## src/rtl/branch_pkg.sv

```systemverilog
// Shared branch-resolution types: condition codes, 2-bit predictor states,
// and the helpers that evaluate a condition and step a counter.
package branch_pkg;

  typedef enum logic [2:0] {
    BR_NONE   = 3'd0,
    BR_EQ     = 3'd1,
    BR_NE     = 3'd2,
    BR_GE0    = 3'd3,
    BR_GT0    = 3'd4,
    BR_LE0    = 3'd5,
    BR_LT0    = 3'd6,
    BR_ALWAYS = 3'd7
  } br_cond_e;

  typedef enum logic [1:0] {
    SNT = 2'b00,
    WNT = 2'b01,
    WT  = 2'b10,
    ST  = 2'b11
  } ctr_e;

  function automatic logic br_eval(input br_cond_e cond, input logic zero, input logic sign);
    logic taken;
    taken = 1'b0;
    unique case (cond)
      BR_NONE:   taken = 1'b0;
      BR_EQ:     taken = zero;
      BR_NE:     taken = !zero;
      BR_GE0:    taken = !sign;
      BR_GT0:    taken = !sign && !zero;
      BR_LE0:    taken = sign || zero;
      BR_LT0:    taken = sign;
      BR_ALWAYS: taken = 1'b1;
      default:   taken = 1'b0;
    endcase
    return taken;
  endfunction

  // Saturating step: ST and SNT absorb further moves in their own direction.
  function automatic ctr_e ctr_next(input ctr_e cur, input logic taken);
    ctr_e nxt;
    nxt = cur;
    unique case (cur)
      SNT:     nxt = taken ? WNT : SNT;
      WNT:     nxt = taken ? WT  : SNT;
      WT:      nxt = taken ? ST  : WNT;
      ST:      nxt = taken ? ST  : WT;
      default: nxt = cur;
    endcase
    return nxt;
  endfunction

endpackage

```

## src/rtl/branch_resolve_unit_if.sv

```systemverilog
// Fetch-lookup, EX-resolve and statistics signals of the branch resolve unit.
interface branch_resolve_unit_if #(
  parameter int unsigned PC_WIDTH = 32
);
  logic [PC_WIDTH-1:0] if_pc;
  logic                if_pred_taken;
  logic                ex_valid;
  logic [2:0]          ex_branch;
  logic                ex_zero;
  logic                ex_sign;
  logic [PC_WIDTH-1:0] ex_pc;
  logic [PC_WIDTH-1:0] ex_target;
  logic                ex_pred_taken;
  logic                br_taken;
  logic                mispredict;
  logic [PC_WIDTH-1:0] redirect_pc;
  logic [31:0]         stat_branches;
  logic [31:0]         stat_mispredicts;

  modport master (
    output if_pc, ex_valid, ex_branch, ex_zero, ex_sign, ex_pc, ex_target, ex_pred_taken,
    input  if_pred_taken, br_taken, mispredict, redirect_pc, stat_branches, stat_mispredicts
  );

  modport slave (
    input  if_pc, ex_valid, ex_branch, ex_zero, ex_sign, ex_pc, ex_target, ex_pred_taken,
    output if_pred_taken, br_taken, mispredict, redirect_pc, stat_branches, stat_mispredicts
  );
endinterface

```

## src/rtl/branch_resolve_unit_bht_table.sv

```systemverilog
// Branch history table: 2-bit saturating counters, combinational read,
// synchronous single-entry update, async reset to weak-not-taken.
module bht_table
  import branch_pkg::*;
#(
  parameter int unsigned ENTRIES = 16,
  parameter int unsigned IDX_W   = $clog2(ENTRIES)
) (
  input  logic             clk,
  input  logic             rst_n,
  input  logic [IDX_W-1:0] rd_idx_i,
  output ctr_e             rd_ctr_o,
  input  logic             upd_en_i,
  input  logic [IDX_W-1:0] upd_idx_i,
  input  logic             upd_taken_i
);

  ctr_e ctr_q [ENTRIES];
  ctr_e upd_d;

  // Read sees the pre-edge value, so a same-cycle update is not forwarded.
  assign rd_ctr_o = ctr_q[rd_idx_i];

  always_comb begin
    upd_d = ctr_next(ctr_q[upd_idx_i], upd_taken_i);
  end

  always_ff @(posedge clk or negedge rst_n) begin
    if (!rst_n) begin
      for (int unsigned i = 0; i < ENTRIES; i++) begin
        ctr_q[i] <= WNT;
      end
    end else if (upd_en_i) begin
      ctr_q[upd_idx_i] <= upd_d;
    end
  end

endmodule

```

## src/rtl/branch_resolve_unit.sv

```systemverilog
// Branch resolve unit: condition evaluation, BHT prediction/update, registered
// redirect outputs. Statistics counters exist only with BRANCH_RESOLVE_STATS_EN.
module branch_resolve_unit
  import branch_pkg::*;
#(
  parameter int unsigned PC_WIDTH    = 32,
  parameter int unsigned BHT_ENTRIES = 16
) (
  input  logic                 clk,
  input  logic                 rst_n,
  branch_resolve_unit_if.slave bus
);

  localparam int unsigned IDX_W = $clog2(BHT_ENTRIES);

  logic [IDX_W-1:0]    if_idx;
  logic [IDX_W-1:0]    ex_idx;
  ctr_e                rd_ctr;
  logic                cond_taken;
  logic                resolve;
  logic                pc_unused;

  logic                live_q;
  logic                br_taken_q,    br_taken_d;
  logic                mispredict_q,  mispredict_d;
  logic [PC_WIDTH-1:0] redirect_q,    redirect_d;

  assign if_idx    = bus.if_pc[IDX_W+1:2];
  assign ex_idx    = bus.ex_pc[IDX_W+1:2];
  assign pc_unused = ^{bus.if_pc, bus.ex_pc};

  assign cond_taken = br_eval(br_cond_e'(bus.ex_branch), bus.ex_zero, bus.ex_sign);

  // live_q stays low through the first edge after reset release, so a
  // resolve presented across that edge is never applied.
  assign resolve = live_q && bus.ex_valid && (br_cond_e'(bus.ex_branch) != BR_NONE);

  bht_table #(
    .ENTRIES (BHT_ENTRIES),
    .IDX_W   (IDX_W)
  ) u_bht (
    .clk         (clk),
    .rst_n       (rst_n),
    .rd_idx_i    (if_idx),
    .rd_ctr_o    (rd_ctr),
    .upd_en_i    (resolve),
    .upd_idx_i   (ex_idx),
    .upd_taken_i (cond_taken)
  );

  assign bus.if_pred_taken = rd_ctr[1];

  always_comb begin
    br_taken_d   = br_taken_q;
    redirect_d   = redirect_q;
    mispredict_d = 1'b0;
    if (resolve) begin
      br_taken_d   = cond_taken;
      redirect_d   = cond_taken ? bus.ex_target : (bus.ex_pc + PC_WIDTH'(4));
      mispredict_d = (cond_taken != bus.ex_pred_taken);
    end
  end

  always_ff @(posedge clk or negedge rst_n) begin
    if (!rst_n) begin
      live_q       <= 1'b0;
      br_taken_q   <= 1'b0;
      mispredict_q <= 1'b0;
      redirect_q   <= '0;
    end else begin
      live_q       <= 1'b1;
      br_taken_q   <= br_taken_d;
      mispredict_q <= mispredict_d;
      redirect_q   <= redirect_d;
    end
  end

  assign bus.br_taken    = br_taken_q;
  assign bus.mispredict  = mispredict_q;
  assign bus.redirect_pc = redirect_q;

`ifdef BRANCH_RESOLVE_STATS_EN
  logic [31:0] stat_br_q, stat_br_d;
  logic [31:0] stat_mp_q, stat_mp_d;

  always_comb begin
    stat_br_d = stat_br_q;
    stat_mp_d = stat_mp_q;
    if (resolve && (stat_br_q != '1)) begin
      stat_br_d = stat_br_q + 32'd1;
    end
    if (mispredict_d && (stat_mp_q != '1)) begin
      stat_mp_d = stat_mp_q + 32'd1;
    end
  end

  always_ff @(posedge clk or negedge rst_n) begin
    if (!rst_n) begin
      stat_br_q <= '0;
      stat_mp_q <= '0;
    end else begin
      stat_br_q <= stat_br_d;
      stat_mp_q <= stat_mp_d;
    end
  end

  assign bus.stat_branches    = stat_br_q;
  assign bus.stat_mispredicts = stat_mp_q;
`else
  assign bus.stat_branches    = '0;
  assign bus.stat_mispredicts = '0;
`endif

endmodule

```

## src/flat_wrapper.sv

```systemverilog
// flat-port wrapper written by rule: the top's interface ports become plain ports
module branch_resolve_unit_flat import branch_pkg::*;
#(
  parameter int unsigned PC_WIDTH    = 32,
  parameter int unsigned BHT_ENTRIES = 16
)
  (clk, rst_n, bus_if_pc, bus_ex_valid, bus_ex_branch, bus_ex_zero, bus_ex_sign, bus_ex_pc, bus_ex_target, bus_ex_pred_taken, bus_if_pred_taken, bus_br_taken, bus_mispredict, bus_redirect_pc, bus_stat_branches, bus_stat_mispredicts);
  branch_resolve_unit_if #(.PC_WIDTH(PC_WIDTH)) bus_i ();
  input  logic clk;
  input  logic rst_n;
  input wire logic [$bits(bus_i.if_pc)-1:0] bus_if_pc;
  input wire logic [$bits(bus_i.ex_valid)-1:0] bus_ex_valid;
  input wire logic [$bits(bus_i.ex_branch)-1:0] bus_ex_branch;
  input wire logic [$bits(bus_i.ex_zero)-1:0] bus_ex_zero;
  input wire logic [$bits(bus_i.ex_sign)-1:0] bus_ex_sign;
  input wire logic [$bits(bus_i.ex_pc)-1:0] bus_ex_pc;
  input wire logic [$bits(bus_i.ex_target)-1:0] bus_ex_target;
  input wire logic [$bits(bus_i.ex_pred_taken)-1:0] bus_ex_pred_taken;
  output wire logic [$bits(bus_i.if_pred_taken)-1:0] bus_if_pred_taken;
  output wire logic [$bits(bus_i.br_taken)-1:0] bus_br_taken;
  output wire logic [$bits(bus_i.mispredict)-1:0] bus_mispredict;
  output wire logic [$bits(bus_i.redirect_pc)-1:0] bus_redirect_pc;
  output wire logic [$bits(bus_i.stat_branches)-1:0] bus_stat_branches;
  output wire logic [$bits(bus_i.stat_mispredicts)-1:0] bus_stat_mispredicts;
  assign bus_i.if_pc = bus_if_pc;
  assign bus_i.ex_valid = bus_ex_valid;
  assign bus_i.ex_branch = bus_ex_branch;
  assign bus_i.ex_zero = bus_ex_zero;
  assign bus_i.ex_sign = bus_ex_sign;
  assign bus_i.ex_pc = bus_ex_pc;
  assign bus_i.ex_target = bus_ex_target;
  assign bus_i.ex_pred_taken = bus_ex_pred_taken;
  assign bus_if_pred_taken = bus_i.if_pred_taken;
  assign bus_br_taken = bus_i.br_taken;
  assign bus_mispredict = bus_i.mispredict;
  assign bus_redirect_pc = bus_i.redirect_pc;
  assign bus_stat_branches = bus_i.stat_branches;
  assign bus_stat_mispredicts = bus_i.stat_mispredicts;
  branch_resolve_unit #(.PC_WIDTH(PC_WIDTH), .BHT_ENTRIES(BHT_ENTRIES)) u_core (.clk(clk), .rst_n(rst_n), .bus(bus_i));
endmodule
```

## config.mk

```make
export PLATFORM = asap7
export DESIGN_NAME = branch_resolve_unit_flat
export DESIGN_NICKNAME = d
export VERILOG_FILES = /design/src/rtl/branch_pkg.sv /design/src/rtl/branch_resolve_unit_if.sv /design/src/rtl/branch_resolve_unit_bht_table.sv /design/src/rtl/branch_resolve_unit.sv /design/src/flat_wrapper.sv
export SDC_FILE = /design/constraint.sdc
export NUM_CORES = 1
export LEC_CHECK = 0
export BUFFER_PORTS_ARGS = -buffer_cell BUFx2_ASAP7_75t_R
export CORE_MARGIN = 1.5
export CORE_UTILIZATION = 40
export CORNER = WC
export CTS_CLUSTER_DIAMETER = 15
export CTS_CLUSTER_SIZE = 8
export DETAILED_ROUTE_END_ITERATION = 12
export GPL_TIMING_DRIVEN = 0
export PLACE_DENSITY = 0.65
export SLEW_MARGIN = 20
export SYNTH_ARGS = -nofsm -noshare
export SYNTH_HDL_FRONTEND = slang
export SYNTH_HIERARCHICAL = 1
export SYNTH_MINIMUM_KEEP_SIZE = 0
export SYNTH_SLANG_ARGS = --single-unit
```

## constraint.sdc

```tcl
# times in ps, capacitances in fF
create_clock -name clk -period 1400 [get_ports clk]
set_input_delay 70 -clock clk [delete_from_list [all_inputs] [get_ports clk]]
set_output_delay 70 -clock clk [all_outputs]
set_load 1 [all_outputs]
```

## asap7_excerpts/config.mk

```make
# From asap7/config.mk (excerpt)
# The design's config.mk overrides what is set with ?=.
export DONT_USE_CELLS          = *x1p*_ASAP7* *xp*_ASAP7*
export DONT_USE_CELLS          += SDF* ICG*
export IO_PLACER_H             ?= M4
export IO_PLACER_V             ?= M5
export MIN_ROUTING_LAYER       ?= M2
export MIN_CLK_ROUTING_LAYER   ?= M4
export MAX_ROUTING_LAYER       ?= M7
```

## asap7_excerpts/tech.lef

```lef
# From asap7/lef/asap7_tech_1x_201209.lef (excerpt)
LAYER M1
  TYPE ROUTING ;
  DIRECTION VERTICAL ;
  PITCH 0.036 ;
  WIDTH 0.018 ;
END M1
LAYER M2
  TYPE ROUTING ;
  DIRECTION HORIZONTAL ;
  WIDTH 0.018 ;
  PITCH 0.045 0.036 ;
END M2
LAYER M3
  TYPE ROUTING ;
  DIRECTION VERTICAL ;
  PITCH 0.036 ;
  WIDTH 0.018 ;
END M3
LAYER M4
  TYPE ROUTING ;
  DIRECTION HORIZONTAL ;
  PITCH 0.048 ;
  WIDTH 0.024 ;
END M4
LAYER M5
  TYPE ROUTING ;
  DIRECTION VERTICAL ;
  PITCH 0.048 ;
  WIDTH 0.024 ;
END M5
LAYER M6
  TYPE ROUTING ;
  DIRECTION HORIZONTAL ;
  PITCH 0.064 ;
  WIDTH 0.032 ;
END M6
LAYER M7
  TYPE ROUTING ;
  DIRECTION VERTICAL ;
  PITCH 0.064 ;
  WIDTH 0.032 ;
  TYPE ROUTING ;
  DIRECTION VERTICAL ;
END M7
# From asap7/lef/asap7sc7p5t_28_R_1x_220121a.lef (excerpt)
SITE asap7sc7p5t
  CLASS CORE ;
  SIZE 0.054 BY 0.270 ;
END asap7sc7p5t
```

## asap7_excerpts/setRC.tcl

```tcl
# From asap7/setRC.tcl (excerpt)
# kohm/um and fF/um, for estimates until the routed wires are extracted.
set_layer_rc -layer M2 -resistance 4.62311E-02 -capacitance 1.84542E-01
set_layer_rc -layer M3 -resistance 3.63251E-02 -capacitance 1.53955E-01
set_layer_rc -layer M4 -resistance 2.03083E-02 -capacitance 1.89434E-01
set_layer_rc -layer M5 -resistance 1.93005E-02 -capacitance 1.71593E-01
set_layer_rc -layer M6 -resistance 1.18619E-02 -capacitance 1.76146E-01
set_layer_rc -layer M7 -resistance 1.25311E-02 -capacitance 1.47030E-01
set_wire_rc -signal -resistance 3.23151E-02 -capacitance 1.73323E-01
set_wire_rc -clock -resistance 5.13971E-02 -capacitance 1.44549E-01
```

## asap7_excerpts/cells.lib

```liberty
/* Excerpt of the cell library that the flow read, with its values unchanged. Cells: for some kinds
   of gate, the type with the most instances after synthesis of run 1. It also covers part of the
   worst setup path after synthesis of run 1. Some of that path's arcs have their delay table, with
   only the index points near the path's slews and loads. Of an arc's conditions, only those that
   set its delay on the path are kept. Further tables are examples, with their first few index
   points only. Units and nominal conditions, the same in each file, are given once. Other cells,
   attributes and tables are omitted. */
/* asap7/lib/NLDM/asap7sc7p5t_AO_RVT_SS_nldm_211120.lib.gz */
library (asap7sc7p5t_AO_RVT_SS_nldm_211120) {
  delay_model : table_lookup;
  capacitive_load_unit (1,ff);
  leakage_power_unit : "1pW";
  time_unit : "1ps";
  voltage_unit : "1V";
  input_threshold_pct_fall : 50;
  input_threshold_pct_rise : 50;
  nom_temperature : 100;
  nom_voltage : 0.63;
  output_threshold_pct_fall : 50;
  output_threshold_pct_rise : 50;
  slew_lower_threshold_pct_fall : 10;
  slew_lower_threshold_pct_rise : 10;
  slew_upper_threshold_pct_fall : 90;
  slew_upper_threshold_pct_rise : 90;
  operating_conditions (PVT_0P63V_100C) {
    process : 1;
    temperature : 100;
    voltage : 0.63;
  }
  lu_table_template (delay_template_7x7_x1) {
    variable_1 : input_net_transition;
    variable_2 : total_output_net_capacitance;
  }
  cell (AO21x1_ASAP7_75t_R) {
    area : 0.08748;
    leakage_power () {
      value : 1595.57;
    }
    pin (Y) {
      direction : output;
      function : "(A1 * A2) + (B)";
      timing () {
        related_pin : "A1";
        timing_sense : positive_unate;
        timing_type : combinational;
        cell_fall (delay_template_7x7_x1) {
          index_1 ("10, 20, 40, 80");
          index_2 ("2.88, 5.76, 11.52");
          values ( \
            "43.6294, 58.1717, 86.1846", \
            "46.5066, 61.0042, 89.1069", \
            "52.5318, 67.0777, 95.1715", \
            "61.813, 76.6121, 104.773" \
          );
        }
      }
    }
    pin (A1) {
      direction : input;
      capacitance : 0.514506;
      rise_capacitance : 0.514506;
      fall_capacitance : 0.50706;
    }
    pin (A2) {
      direction : input;
      capacitance : 0.528252;
      rise_capacitance : 0.528014;
      fall_capacitance : 0.528252;
    }
    pin (B) {
      direction : input;
      capacitance : 0.529141;
      rise_capacitance : 0.525341;
      fall_capacitance : 0.529141;
    }
  }
}
/* asap7/lib/NLDM/asap7sc7p5t_INVBUF_RVT_SS_nldm_220122.lib.gz */
library (asap7sc7p5t_INVBUF_RVT_SS_nldm_211120) {
  lu_table_template (delay_template_7x7_x1) {
    variable_1 : input_net_transition;
    variable_2 : total_output_net_capacitance;
  }
  cell (BUFx2_ASAP7_75t_R) {
    area : 0.0729;
    leakage_power () {
      value : 1885.9;
    }
    pin (Y) {
      direction : output;
      function : "A";
    }
    pin (A) {
      direction : input;
      capacitance : 0.5065;
      rise_capacitance : 0.5065;
      fall_capacitance : 0.506375;
    }
  }
  cell (BUFx3_ASAP7_75t_R) {
    area : 0.08748;
    pin (Y) {
      direction : output;
      function : "A";
      timing () {
        related_pin : "A";
        timing_sense : positive_unate;
        timing_type : combinational;
        cell_rise (delay_template_7x7_x1) {
          index_1 ("20, 40, 80, 160");
          index_2 ("2.88, 5.76");
          values ( \
            "30.8771, 37.5719", \
            "37.6256, 44.2903", \
            "47.4832, 54.324", \
            "61.3566, 68.4197" \
          );
        }
      }
    }
    pin (A) {
      direction : input;
      capacitance : 0.587707;
      rise_capacitance : 0.587656;
      fall_capacitance : 0.587707;
    }
  }
  cell (INVx1_ASAP7_75t_R) {
    area : 0.04374;
    leakage_power () {
      value : 707.158;
    }
    pin (Y) {
      direction : output;
      function : "!A";
    }
    pin (A) {
      direction : input;
      capacitance : 0.578766;
      rise_capacitance : 0.578766;
      fall_capacitance : 0.578112;
    }
  }
}
/* asap7/lib/NLDM/asap7sc7p5t_OA_RVT_SS_nldm_211120.lib.gz */
library (asap7sc7p5t_OA_RVT_SS_nldm_211120) {
  lu_table_template (delay_template_7x7_x1) {
    variable_1 : input_net_transition;
    variable_2 : total_output_net_capacitance;
  }
  cell (OA22x2_ASAP7_75t_R) {
    area : 0.1458;
    pin (Y) {
      direction : output;
      function : "(A1 * B1) + (A1 * B2) + (A2 * B1) + (A2 * B2)";
      timing () {
        related_pin : "A2";
        timing_sense : positive_unate;
        timing_type : combinational;
        when : "(!A1 * B1 * !B2)";
        cell_rise (delay_template_7x7_x1) {
          index_1 ("10, 20");
          index_2 ("2.88, 5.76");
          values ( \
            "38.3, 48.4798", \
            "41.3911, 51.5095" \
          );
        }
      }
    }
    pin (A1) {
      direction : input;
      capacitance : 0.505509;
      rise_capacitance : 0.501384;
      fall_capacitance : 0.505509;
    }
    pin (A2) {
      direction : input;
      capacitance : 0.543659;
      rise_capacitance : 0.543593;
      fall_capacitance : 0.543659;
    }
    pin (B1) {
      direction : input;
      capacitance : 0.46075;
      rise_capacitance : 0.46075;
      fall_capacitance : 0.460359;
    }
    pin (B2) {
      direction : input;
      capacitance : 0.51334;
      rise_capacitance : 0.51334;
      fall_capacitance : 0.508141;
    }
  }
}
/* asap7/lib/NLDM/asap7sc7p5t_SEQ_RVT_SS_nldm_220123.lib */
library (asap7sc7p5t_SEQ_RVT_SS_nldm_220123) {
  power_lut_template (passive_power_template_7x1) {
    variable_1 : input_transition_time;
  }
  cell (DFFASRHQNx1_ASAP7_75t_R) {
    area : 0.37908;
    leakage_power () {
      value : 4004.39;
    }
    pin (QN) {
      direction : output;
      function : "IQN";
    }
    pin (CLK) {
      direction : input;
      capacitance : 0.433982;
      rise_capacitance : 0.433982;
      fall_capacitance : 0.433396;
      internal_power () {
        when : "(!D * !RESETN * !SETN * !QN)";
        rise_power (passive_power_template_7x1) {
          index_1 ("5, 10");
          values ( \
            "0.212268, 0.210696" \
          );
        }
      }
    }
    pin (D) {
      direction : input;
      capacitance : 0.527811;
      rise_capacitance : 0.527811;
      fall_capacitance : 0.521693;
    }
    pin (RESETN) {
      direction : input;
      capacitance : 0.704025;
      rise_capacitance : 0.704025;
      fall_capacitance : 0.701066;
    }
    pin (SETN) {
      direction : input;
      capacitance : 1.02641;
      rise_capacitance : 1.02641;
      fall_capacitance : 1.0259;
    }
    ff (IQN,IQNN) {
      clear : "!SETN";
      clocked_on : "CLK";
      next_state : "!D";
      preset : "!RESETN";
    }
  }
}
/* asap7/lib/NLDM/asap7sc7p5t_SIMPLE_RVT_SS_nldm_211120.lib.gz */
library (asap7sc7p5t_SIMPLE_RVT_SS_nldm_211120) {
  lu_table_template (delay_template_7x7_x1) {
    variable_1 : input_net_transition;
    variable_2 : total_output_net_capacitance;
  }
  cell (AND2x2_ASAP7_75t_R) {
    area : 0.08748;
    leakage_power () {
      value : 2258.46;
    }
    pin (Y) {
      direction : output;
      function : "(A * B)";
    }
    pin (A) {
      direction : input;
      capacitance : 0.447496;
      rise_capacitance : 0.447496;
      fall_capacitance : 0.437154;
    }
    pin (B) {
      direction : input;
      capacitance : 0.490388;
      rise_capacitance : 0.489888;
      fall_capacitance : 0.490388;
    }
  }
  cell (AND3x1_ASAP7_75t_R) {
    area : 0.08748;
    pin (Y) {
      direction : output;
      function : "(A * B * C)";
      timing () {
        related_pin : "B";
        timing_sense : positive_unate;
        timing_type : combinational;
        cell_rise (delay_template_7x7_x1) {
          index_1 ("20, 40, 80");
          index_2 ("2.88, 5.76, 11.52");
          values ( \
            "53.491, 72.458, 109.476", \
            "58.1606, 77.1528, 114.174", \
            "66.2877, 85.4191, 122.484" \
          );
        }
      }
    }
    pin (A) {
      direction : input;
      capacitance : 0.548668;
      rise_capacitance : 0.547046;
      fall_capacitance : 0.548668;
    }
    pin (B) {
      direction : input;
      capacitance : 0.511133;
      rise_capacitance : 0.511133;
      fall_capacitance : 0.501984;
    }
    pin (C) {
      direction : input;
      capacitance : 0.510343;
      rise_capacitance : 0.510343;
      fall_capacitance : 0.499426;
    }
  }
  cell (NAND2x1_ASAP7_75t_R) {
    area : 0.08748;
    pin (Y) {
      direction : output;
      function : "(!A) + (!B)";
      timing () {
        related_pin : "A";
        timing_sense : negative_unate;
        timing_type : combinational;
        cell_rise (delay_template_7x7_x1) {
          index_1 ("20, 40");
          index_2 ("0.72, 1.44, 2.88");
          values ( \
            "20.3222, 25.1208, 34.5319", \
            "27.0473, 32.5429, 42.1174" \
          );
        }
      }
    }
    pin (A) {
      direction : input;
      capacitance : 0.924899;
      rise_capacitance : 0.924899;
      fall_capacitance : 0.89242;
    }
    pin (B) {
      direction : input;
      capacitance : 0.924444;
      rise_capacitance : 0.924352;
      fall_capacitance : 0.924444;
    }
  }
  cell (OR3x1_ASAP7_75t_R) {
    area : 0.08748;
    pin (Y) {
      direction : output;
      function : "(A) + (B) + (C)";
      timing () {
        related_pin : "C";
        timing_sense : positive_unate;
        timing_type : combinational;
        cell_rise (delay_template_7x7_x1) {
          index_1 ("40, 80");
          index_2 ("0.72, 1.44");
          values ( \
            "31.9927, 36.9696", \
            "40.4234, 45.4454" \
          );
        }
      }
    }
    pin (A) {
      direction : input;
      capacitance : 0.549179;
      rise_capacitance : 0.549179;
      fall_capacitance : 0.548439;
    }
    pin (B) {
      direction : input;
      capacitance : 0.510903;
      rise_capacitance : 0.504309;
      fall_capacitance : 0.510903;
    }
    pin (C) {
      direction : input;
      capacitance : 0.511424;
      rise_capacitance : 0.50249;
      fall_capacitance : 0.511424;
    }
  }
}
```

# --- Word level (Yosys, flattened, before mapping) ---
# Cells that the tools add are included.
word_totals:
  out_inout_bits: 99
  regBits: 67
  wordCells: 64
op_classes:
  n_addsub: 1
  n_bitwise: 2
  n_reduce_logical: 10
  eq_ne: 11
  magnitude_cmp: 3
  mux: 17
op_table:
  columns: ["cell", "n"]
  rows:
  - ["adder 32 x 3 -> 32 bit (second input constant)", 1]
  - ["bitwise mux 32 bit", 1]
  - ["two-way mux 32 bit", 1]
  - ["binary-select mux 2 bit (select 4 bit)", 2]
  - ["two-way mux 2 bit", 7]
  - ["equality test 3 bit (second input constant)", 4]
  - [">= comparator 5 bit (second input constant)", 2]
  - ["inverter 4 -> 5 bit", 2]
  - ["demux 2 bit (select 4 bit)", 1]
  - ["case mux 1 bit (8 select lines)", 1]
  - ["case mux 2 bit (4 select lines)", 1]
  - ["equality test 3 x 2 -> 1 bit (second input constant)", 2]
  - ["< comparator 5 x 1 -> 1 bit (second input constant)", 1]
  - ["equality test 2 bit (second input constant)", 2]
  - ["logical AND 1 bit", 4]
  - ["equality test 3 x 1 -> 1 bit (second input constant)", 1]
  - ["logical NOT 3 bit", 1]
  - ["two-way mux 1 bit", 3]
  - ["nonzero test 3 bit", 1]
  - ["equality test 2 x 1 -> 1 bit (second input constant)", 1]
  - ["logical NOT 1 bit", 2]
  - ["logical NOT 2 bit", 1]
  - ["logical OR 1 bit", 1]
  - ["!= test 1 bit", 1]

# --- Depth between registers and ports, before layout ---
# Gate-level depths: netlist of run 1.
depth:
  depth_word: 7
  mapped_depth: 12
  mapped_depth_nobuf: 8

# --- Cells and area by module ---
# The synthesis of run 1 kept the hierarchy.
by_module_without_submodules:
  columns: ["module", "area_each_um2", "seq_area_each_um2", "cells_per_inst", "n_inst"]
  rows:
  - ["branch_resolve_unit", 52.021, 13.268, 425, 1]
  - ["bht_table", 36.873, 12.131, 289, 1]

# --- Worst setup path before layout of run 1 ---
# OpenSTA, ideal clock, no wires.
synth_timing:
  path_kind: "input to register"
  from: "input port bus_ex_branch[1]"
  to: "register u_core/u_bht/ctr_q[25] in the netlist's numbering"
  path_buffers: 3
  setup_ps: 34.1
  cell_stages: 10
  t_arrival_ps: 499.6
  path_slack_ps: 866.3
  path_cell_list: "BUFx6f > OR3x1 > AO21x1 > BUFx2 > NAND2x1 > OR3x1 > OA22x2 > AND3x1 > BUFx3 > OA22x2"
synth_via:
  elab_chain_len: 5
  word_cells_on_any_way: 15
  cone_classes: "eq/ne (7); mux (5); reduce/logical (3)"
synth_rtl:
  columns: ["item", "line", "source"]
  rows:
  - ["from (decl)", "flat_wrapper.sv:13", "input wire logic [$bits(bus_i.ex_branch)-1:0] bus_ex_branch;"]
  - ["equality test 3 bit (tied with other cells)", "branch_pkg.sv:26", "unique case (cond)"]
  - ["case mux 1 bit (8 select lines) *", "branch_pkg.sv:26", null]
  - ["via u_core.cond_taken", "branch_resolve_unit.sv:19", "logic cond_taken;"]
  - ["two-way mux 2 bit (on tied branches)", "branch_pkg.sv:47, branch_pkg.sv:46", null]
  - ["case mux 2 bit (4 select lines) *", "branch_pkg.sv:44", "unique case (cur)"]
  - ["bitwise mux 32 bit *", "branch_resolve_unit_bht_table.sv:34", "ctr_q[upd_idx_i] <= upd_d;"]
  - ["to (signal, indexed assignment)", "branch_resolve_unit_bht_table.sv:34", null]
  - ["to (decl)", "branch_resolve_unit_bht_table.sv:18", "ctr_e ctr_q [ENTRIES];"]
# Mark *: on every way through the listed nets, which the timed path passes. The rest lies on a longest branch.
# A chain may end at the register's enable or synchronous reset.

# --- Final worst setup path of run 1 ---
layout_timing:
  from: "input port bus_ex_branch[2]"
  to: "register u_core/u_bht/ctr_q[1] in the netlist's numbering"
# Same word-level chain as after synthesis.

# --- Cells and area after synthesis of run 1, for the excerpt's cell types ---
synth_cells_by_type:
  columns: ["cell", "n", "total_area_um2"]
  rows:
  - ["BUFx2", 91, 6.634]
  - ["INVx1", 83, 3.630]
  - ["DFFASRHQNx1", 67, 25.398]
  - ["AND2x2", 50, 4.374]
  - ["AO21x1", 47, 4.112]
  - ["NAND2x1", 47, 4.112]
  - ["AND3x1", 46, 4.024]
  - ["OR3x1", 20, 1.750]
  - ["OA22x2", 17, 2.479]
  - ["BUFx3", 9, 0.787]
  - ["types not in the excerpt (38)", 237, 31.595]
  - ["total", 714, 88.894]

# --- Worst setup path after synthesis of run 1, arc by arc ---
# OpenSTA, ideal clock, no wires.
synth_launch:
  path_kind: "input to register"
  port_arrival_ps: 70.0
synth_path_arcs:
  columns: ["cell", "arc", "edge_in_out", "input_slew_ps", "fanout", "output_load_fF", "cell_delay_ps", "out_arrival_ps"]
  rows:
  - ["BUFx6f", "A->Y", "fall->fall", 0.0, 6, 4.65, 23.7, 93.7]
  - ["OR3x1", "A->Y", "fall->fall", 15.2, 2, 1.54, 48.3, 142.0]
  - ["AO21x1", "A1->Y", "fall->fall", 27.0, 6, 3.04, 49.4, 191.4]
  - ["BUFx2", "A->Y", "fall->fall", 37.3, 10, 5.46, 50.7, 242.1]
  - ["NAND2x1", "A->Y", "fall->rise", 34.3, 6, 2.86, 39.8, 281.9]
  - ["OR3x1", "C->Y", "rise->rise", 53.7, 1, 0.54, 33.7, 315.6]
  - ["OA22x2", "A2->Y", "rise->rise", 14.4, 7, 3.72, 42.6, 358.2]
  - ["AND3x1", "B->Y", "rise->rise", 34.5, 7, 3.35, 60.0, 418.2]
  - ["BUFx3", "A->Y", "rise->rise", 56.2, 10, 4.87, 46.3, 464.4]
  - ["OA22x2", "B1->Y", "rise->rise", 30.4, 1, 0.53, 35.1, 499.6]
synth_path_end:
  t_arrival_ps: 499.6
  required_time_ps: 1365.9
  path_slack_ps: 866.3

==> impl_metrics.yaml, run 1 <==
power:
  switching_share_pct: 32.69
  p_comb_share_pct: 41.0
  power_density_mw_per_mm2: 1517
  p_leak_nw: 1080
  power_frac_clock_pct: 22.1
  p_sw_w: 0.00005240
  p_seq_share_pct: 36.9
  vdd_drop_max_v: 0.0004674
  internal_power_w: 0.0001068
critical_path:
  max_stage_delay_ps: 73
  crit_slowest_cell: "AND3x1"
  start_kind: "input port"
  cp-end-kind: "flip-flop"
  required_ps: 1462
  timing.rr.start: "u_core/live_q"
  path_buf_inv: 4
  crit_family: "simple AND/OR/NAND/NOR gates"
  path_class: "in2reg"
  cp-startpoint: "bus_ex_branch[2]"
  crit_chain: "BUFx2, INVx1, OR3x1, AO21x1, BUFx2, NAND2x1, OR3x1, OA22x2, AND3x1, BUFx3, OA22x2"
  arrival_ps: 601
  worst-path-max-fanout: 10
die:
  ios: 204
  die_h_um: 17.69
  core_um2: 209.4
  die-width_um: 17.69
  die_area_um2: 312.9
  rows: 53
  initial_core_util_pct: 41.22
layout:
  drive_above_1_share_pct: 44.74
  diodes: 0
  post-route-cell-area_um2: 105.7
  fillers: 1143
  syn_to_final_growth_pct: 22.41
  fin_nets: 1041
timing:
  clock_skew_ps: 8.839
  drv_slew: 0
  post-route-period-util_pct: 38.50
  max_slew.worst_pin.slew_ps: 90.17
  final_hold_viol_count: 0
  relSlewSlack_pct: 71.82
  worst_slack_ps: 860.9
  min_period_ps: 539.1
  setup-violations-final: 0
  tns_ps: 0
  rsz0062_at_grt: "false"
  clock.fmax_mhz: 1855
global_route:
  grt_pass1_wl_um: 3410
  grt_max_degree: 28
  grt-ovfl-total: 0
  grt_pass1_vias: 6349
  grtUsagem2_pct: 20.55
  track_usage_pct: 8.374
  busiest_layer: "M2"
  grtUsagem3_pct: 13.89
  gr-usage-m4_pct: 3.164
logic_synthesis:
  ys.warnings.count: 34
  synth_cells: 684
  syn-mean-instance-area_um2: 0.1262
  synth_area_um2: 86.33
clock_network:
  cts_tree: "done"
  cts_resized: 0
  cts_buffers: 9
  clk_pin_slew_ps: 38
  cts_buffer_depth: 2
  post_cts.repair.setup_buffers: 0
  cts.sinks: 67
  root_buffer: "BUFx4"
  ctsHoldBuffers: 1
  htreeDepth: 3
  insertion_delay_ps: 95
place:
  gp_congestion: 0.5634
  post_dp_cell_area_um2: 103.7
  hpwl_um: 1771
  dp_slack_ps: 770.1
  io_buffers: 109
route:
  wl_per_cell_um: 2.113
  vias_per_cell: 6.698
  first_pass_iters: 4
  routed_wl_um: 2212
  dr_total_vias: 7013
  drt-initial-drc-count: 109
  ant_nets: 0
  drc_errors: 0
outcome:
  outcome: "finished clean"
worst_hold_path:
  hold_path.class: "in2async"
run:
  maxCapViolations: 0
[stage by stage]
step / power (W) / hold slack, ps / util, % / instances
5_1_grt: 0.0001663 / 0.8760 / 50.46 / 1047
6_report: 0.0001603 / 6.152 / 50.46 / 1047
3_3_place_gp: 0.0001249 / 104.9 / 49.19 / 1028
3_5_place_dp: 0.0001255 / 93.05 / 49.51 / 1030
4_1_cts: 0.0001606 / 3.095 / 50.46 / 1047
2_1_floorplan: 0.0001093 / 27.16 / - / 813
[power by group through the flow]
stage | Combinational [W] | Sequential (W) | Clock, W
final | 0.0000657 | 0.0000592 | 0.0000354
after global routing | 0.0000692 | 0.0000598 | 0.0000373
after CTS | 0.0000656 | 0.0000592 | 0.0000358
after detailed placement | 0.0000653 | 0.0000603 | 0
after global placement | 0.0000646 | 0.0000603 | 0
after floorplan | 0.0000499 | 0.0000594 | 0
[worst paths after layout]
path | endpoint | slack (ps) | cells after the start
max | u_core/u_bht/ctr_q[1] | 861 | 11
min | u_core/bus.redirect_pc[20] | 6 | 2
max reg2reg | u_core/u_bht/ctr_q[27] | 876 | 8
min reg2reg | u_core/u_bht/ctr_q[16] | 106 | 2
max in group asynchronous | u_core/u_bht/ctr_q[0] | 1284 | 3
min in group clk | u_core/bus.mispredict | 9 | 3
[flip-flops by register name, indices dropped and copies added, names as in the netlist]
signal / count
u_core/bus.br_taken: 1
u_core/live_q: 1
u_core/bus.mispredict: 1
u_core/u_bht/ctr_q: 32
u_core/bus.redirect_pc: 32
[final cells by class]
| class | instances | area (um^2) | area share [%] |
|---|---|---|---|
| plain buffers | 112 | 9.287 | 8.789 |
| inverters | 78 | 3.485 | 3.297 |
| multi-input cells | 424 | 48.03 | 45.45 |
| clock inverters | 2 | 0.1750 | 0.1656 |
| tie cells | 132 | 5.774 | 5.464 |
| well taps | 106 | 3.091 | 2.925 |
| flip-flops and latches | 67 | 25.40 | 24.03 |
| clock buffers | 14 | 1.750 | 1.656 |
| repair buffers | 112 | 8.690 | 8.223 |
[worst register-to-register path, stage by stage, from the launching register on]
cell and delay (ps):
DFFASRHQNx1 92, OR3x1 65, BUFx6f 43, INVx2 51, BUFx6f 60, INVx1 35
OR3x1 65, OR4x1 64, OA22x2 42
[per-layer routing]
metal / wire length, um / share of wire (%) / vias up
M1: - / - / 2682
M5: 143 / 6.5 / 4
M6: 0 / 0 / 0
M7: 0 / 0 / -
M2: 927 / 42 / 3753
M3: 904 / 41 / 459
M4: 237 / 11 / 115
[placed cells by master, fill, tap and decap left out, types with 6 or more instances in the layout]
| cell type | count |
|---|---|
| BUFx3 | 9 |
| AND2x2 | 50 |
| AOI21x1 | 7 |
| INVx1 | 76 |
| OR4x1 | 29 |
| DFFASRHQNx1 | 67 |
| NAND2x1 | 40 |
| AND5x1 | 7 |
| XOR2x2 | 7 |
| AO21x2 | 8 |
| AO21x1 | 44 |
| NOR2x1 | 21 |
| AO31x2 | 18 |
| TIELOx1 | 64 |
| AND4x1 | 20 |
| OR3x1 | 18 |
| OR2x2 | 6 |
| TIEHIx1 | 68 |
| OA22x2 | 17 |
| AND3x1 | 45 |
| OA21x2 | 16 |
| OA211x2 | 20 |
| BUFx2 | 201 |
| BUFx4 | 10 |
| BUFx6f | 9 |
| OA31x2 | 17 |
Note: power is estimated with default switching activity, not from simulation.
==> run 2: changes to the inputs <==
Clock period 1400 ps to 535 ps, I/O delays scaled along.
==> impl_metrics.yaml, run 2 (synthesis gave the netlist of run 1 again) <==
critical_path:
  arrival_ps: 597
  required_ps: 623
  reg2reg_to: "u_core/u_bht/ctr_q[29]"
  crit_slowest_cell: "DFFASRHQNx1"
  start_kind: "flip-flop"
  path_buf_inv: 4
  cp-end-kind: "flip-flop"
  worst-path-max-fanout: 17
  path_class: "reg2reg"
  reg2reg_depth: 8
  timing.rr.start: "u_core/live_q"
  crit_family: "simple AND/OR/NAND/NOR gates"
  r2r_slack_ps: 26
  max_stage_delay_ps: 93
  cp.depth: 8
  crit_chain: "OR3x1, BUFx6f, INVx3, BUFx6f, INVx1, OR3x1, OR4x1, OA22x2"
layout:
  final_common_cell: "BUFx2"
  mostFrequentLayoutCells: "233 x BUFx2, 76 x INVx1, 68 x TIEHIx1"
  diodes: 0
  drive_above_1_share_pct: 46.56
  fin_util_pct: 51.58
  syn_to_final_growth_pct: 25.13
  fin_cells: 1079
  fin_nets: 1073
  post-route-cell-area_um2: 108.0
timing:
  setup-violations-final: 0
  tns_ps: 0
  final_hold_viol_count: 0
  clock.fmax_mhz: 1965
  relSlewSlack_pct: 63.43
  max_slew.worst_pin.slew_ps: 117.0
  drv_slew: 0
  fin_hold_ws_ps: 6.868
  rsz0062_at_grt: "false"
  min_period_ps: 508.9
  clock_skew_ps: 9.093
  post-route-period-util_pct: 95.13
power:
  vdd_drop_max_v: 0.001222
  internal_power_w: 0.0002822
  p_leak_nw: 1111
  power_frac_clock_pct: 22.0
  p_comb_share_pct: 41.3
  p_sw_w: 0.0001387
  power_density_mw_per_mm2: 3907
  switching_share_pct: 32.87
  p_seq_share_pct: 36.6
place:
  hpwl_um: 1771
  io_buffers: 109
  post_dp_cell_area_um2: 103.7
  gp_congestion: 0.5634
  placed_cells: 1030
clock_network:
  cts_buffer_depth: 2
  insertion_delay_ps: 95
  htreeDepth: 3
  clk_pin_slew_ps: 38
  cts_buffers: 9
  root_buffer: "BUFx4"
  cts.sinks: 67
  post_cts.repair.setup_buffers: 0
  cts_tree: "done"
global_route:
  track_usage_pct: 8.486
  grt_max_degree: 28
  grt_pass1_vias: 6498
  grt-ovfl-total: 0
  grt_pass1_wl_um: 3474
outcome:
  outcome: "finished clean"
route:
  routed_wl_um: 2252
  vias_per_cell: 6.680
  first_pass_iters: 4
  drt-initial-drc-count: 84
  ant_nets: 0
  wl_per_cell_um: 2.087
  dr_total_vias: 7208
  drc_errors: 0
die:
  ios: 204
  die-width_um: 17.69
  rows: 53
  die_h_um: 17.69
  core_um2: 209.4
  initial_core_util_pct: 41.22
  die_area_um2: 312.9
run:
  maxCapViolations: 0
worst_hold_path:
  hold_path.class: "in2async"
[run 2: cell types whose count changed in the layout (fill, tap and decap cells not counted)]
cell / before / now
INVx2: 1 / 0
INVx3: 0 / 1
BUFx2: 201 / 233
[run 2: layout make-up]
class	instances	area [um^2]
tie cells	132	5.774
fillers	1126	101.4
clock buffers	14	1.750
multi-input cells	424	48.03
inverters	78	3.499
flip-flops and latches	67	25.40
well taps	106	3.091
repair buffers	144	11.02
plain buffers	112	9.287
clock inverters	2	0.1750
[run 2: worst max path at each step]
stage | from | to | slack (ps)
2_1_floorplan | bus_ex_branch[1] | u_core/u_bht/ctr_q[25] | 45
5_1_grt | u_core/live_q | u_core/u_bht/ctr_q[22] | 13
6_report | u_core/live_q | u_core/u_bht/ctr_q[29] | 26
3_3_place_gp | bus_ex_branch[2] | u_core/u_bht/ctr_q[7] | -50
3_5_place_dp | bus_ex_branch[2] | u_core/u_bht/ctr_q[27] | -52
4_1_cts | u_core/live_q | u_core/u_bht/ctr_q[17] | 11
[run 2: timing repair]
item / 4_1_cts / 5_1_grt
setup endpoints to repair: 0 / 22
endpoints found under the hold margin: 60 / 0
resized for setup: 0 / 1
hold buffers: 33 / 0
[run 2: worst min-delay path: stages]
cell and delay [ps]:
BUFx2 19, BUFx2 22, BUFx4 38, BUFx16f 36
[run 2: metrics by stage]
step           setup WS [ps]  power [W]
6_report               26.05  0.0004220
5_1_grt                13.49  0.0004375
4_1_cts                10.56  0.0004222
3_5_place_dp          -51.65  0.0003267
3_3_place_gp          -50.19  0.0003251
2_1_floorplan          44.60  0.0002846
[run 2: routing by layer]
| layer | wire length, um | GRT usage (%) | share of wire, % |
|---|---|---|---|
| M2 | 939 | 20.76 | 42 |
| M7 | 0 | 0 | 0 |
| M3 | 941 | 14.32 | 42 |
| M5 | 138 | 3.802 | 6.1 |
| M6 | 0 | 0 | 0 |
| M4 | 232 | 3.115 | 10 |
[run 2: power groups by stage]
stage               Combinational, W  Sequential, W  Clock [W]
floorplan                   0.000129       0.000155          0
global placement            0.000168       0.000157          0
detailed placement          0.000169       0.000157          0
CTS                         0.000174       0.000155  0.0000936
global route                0.000184       0.000156  0.0000977
finish                      0.000174       0.000155  0.0000930
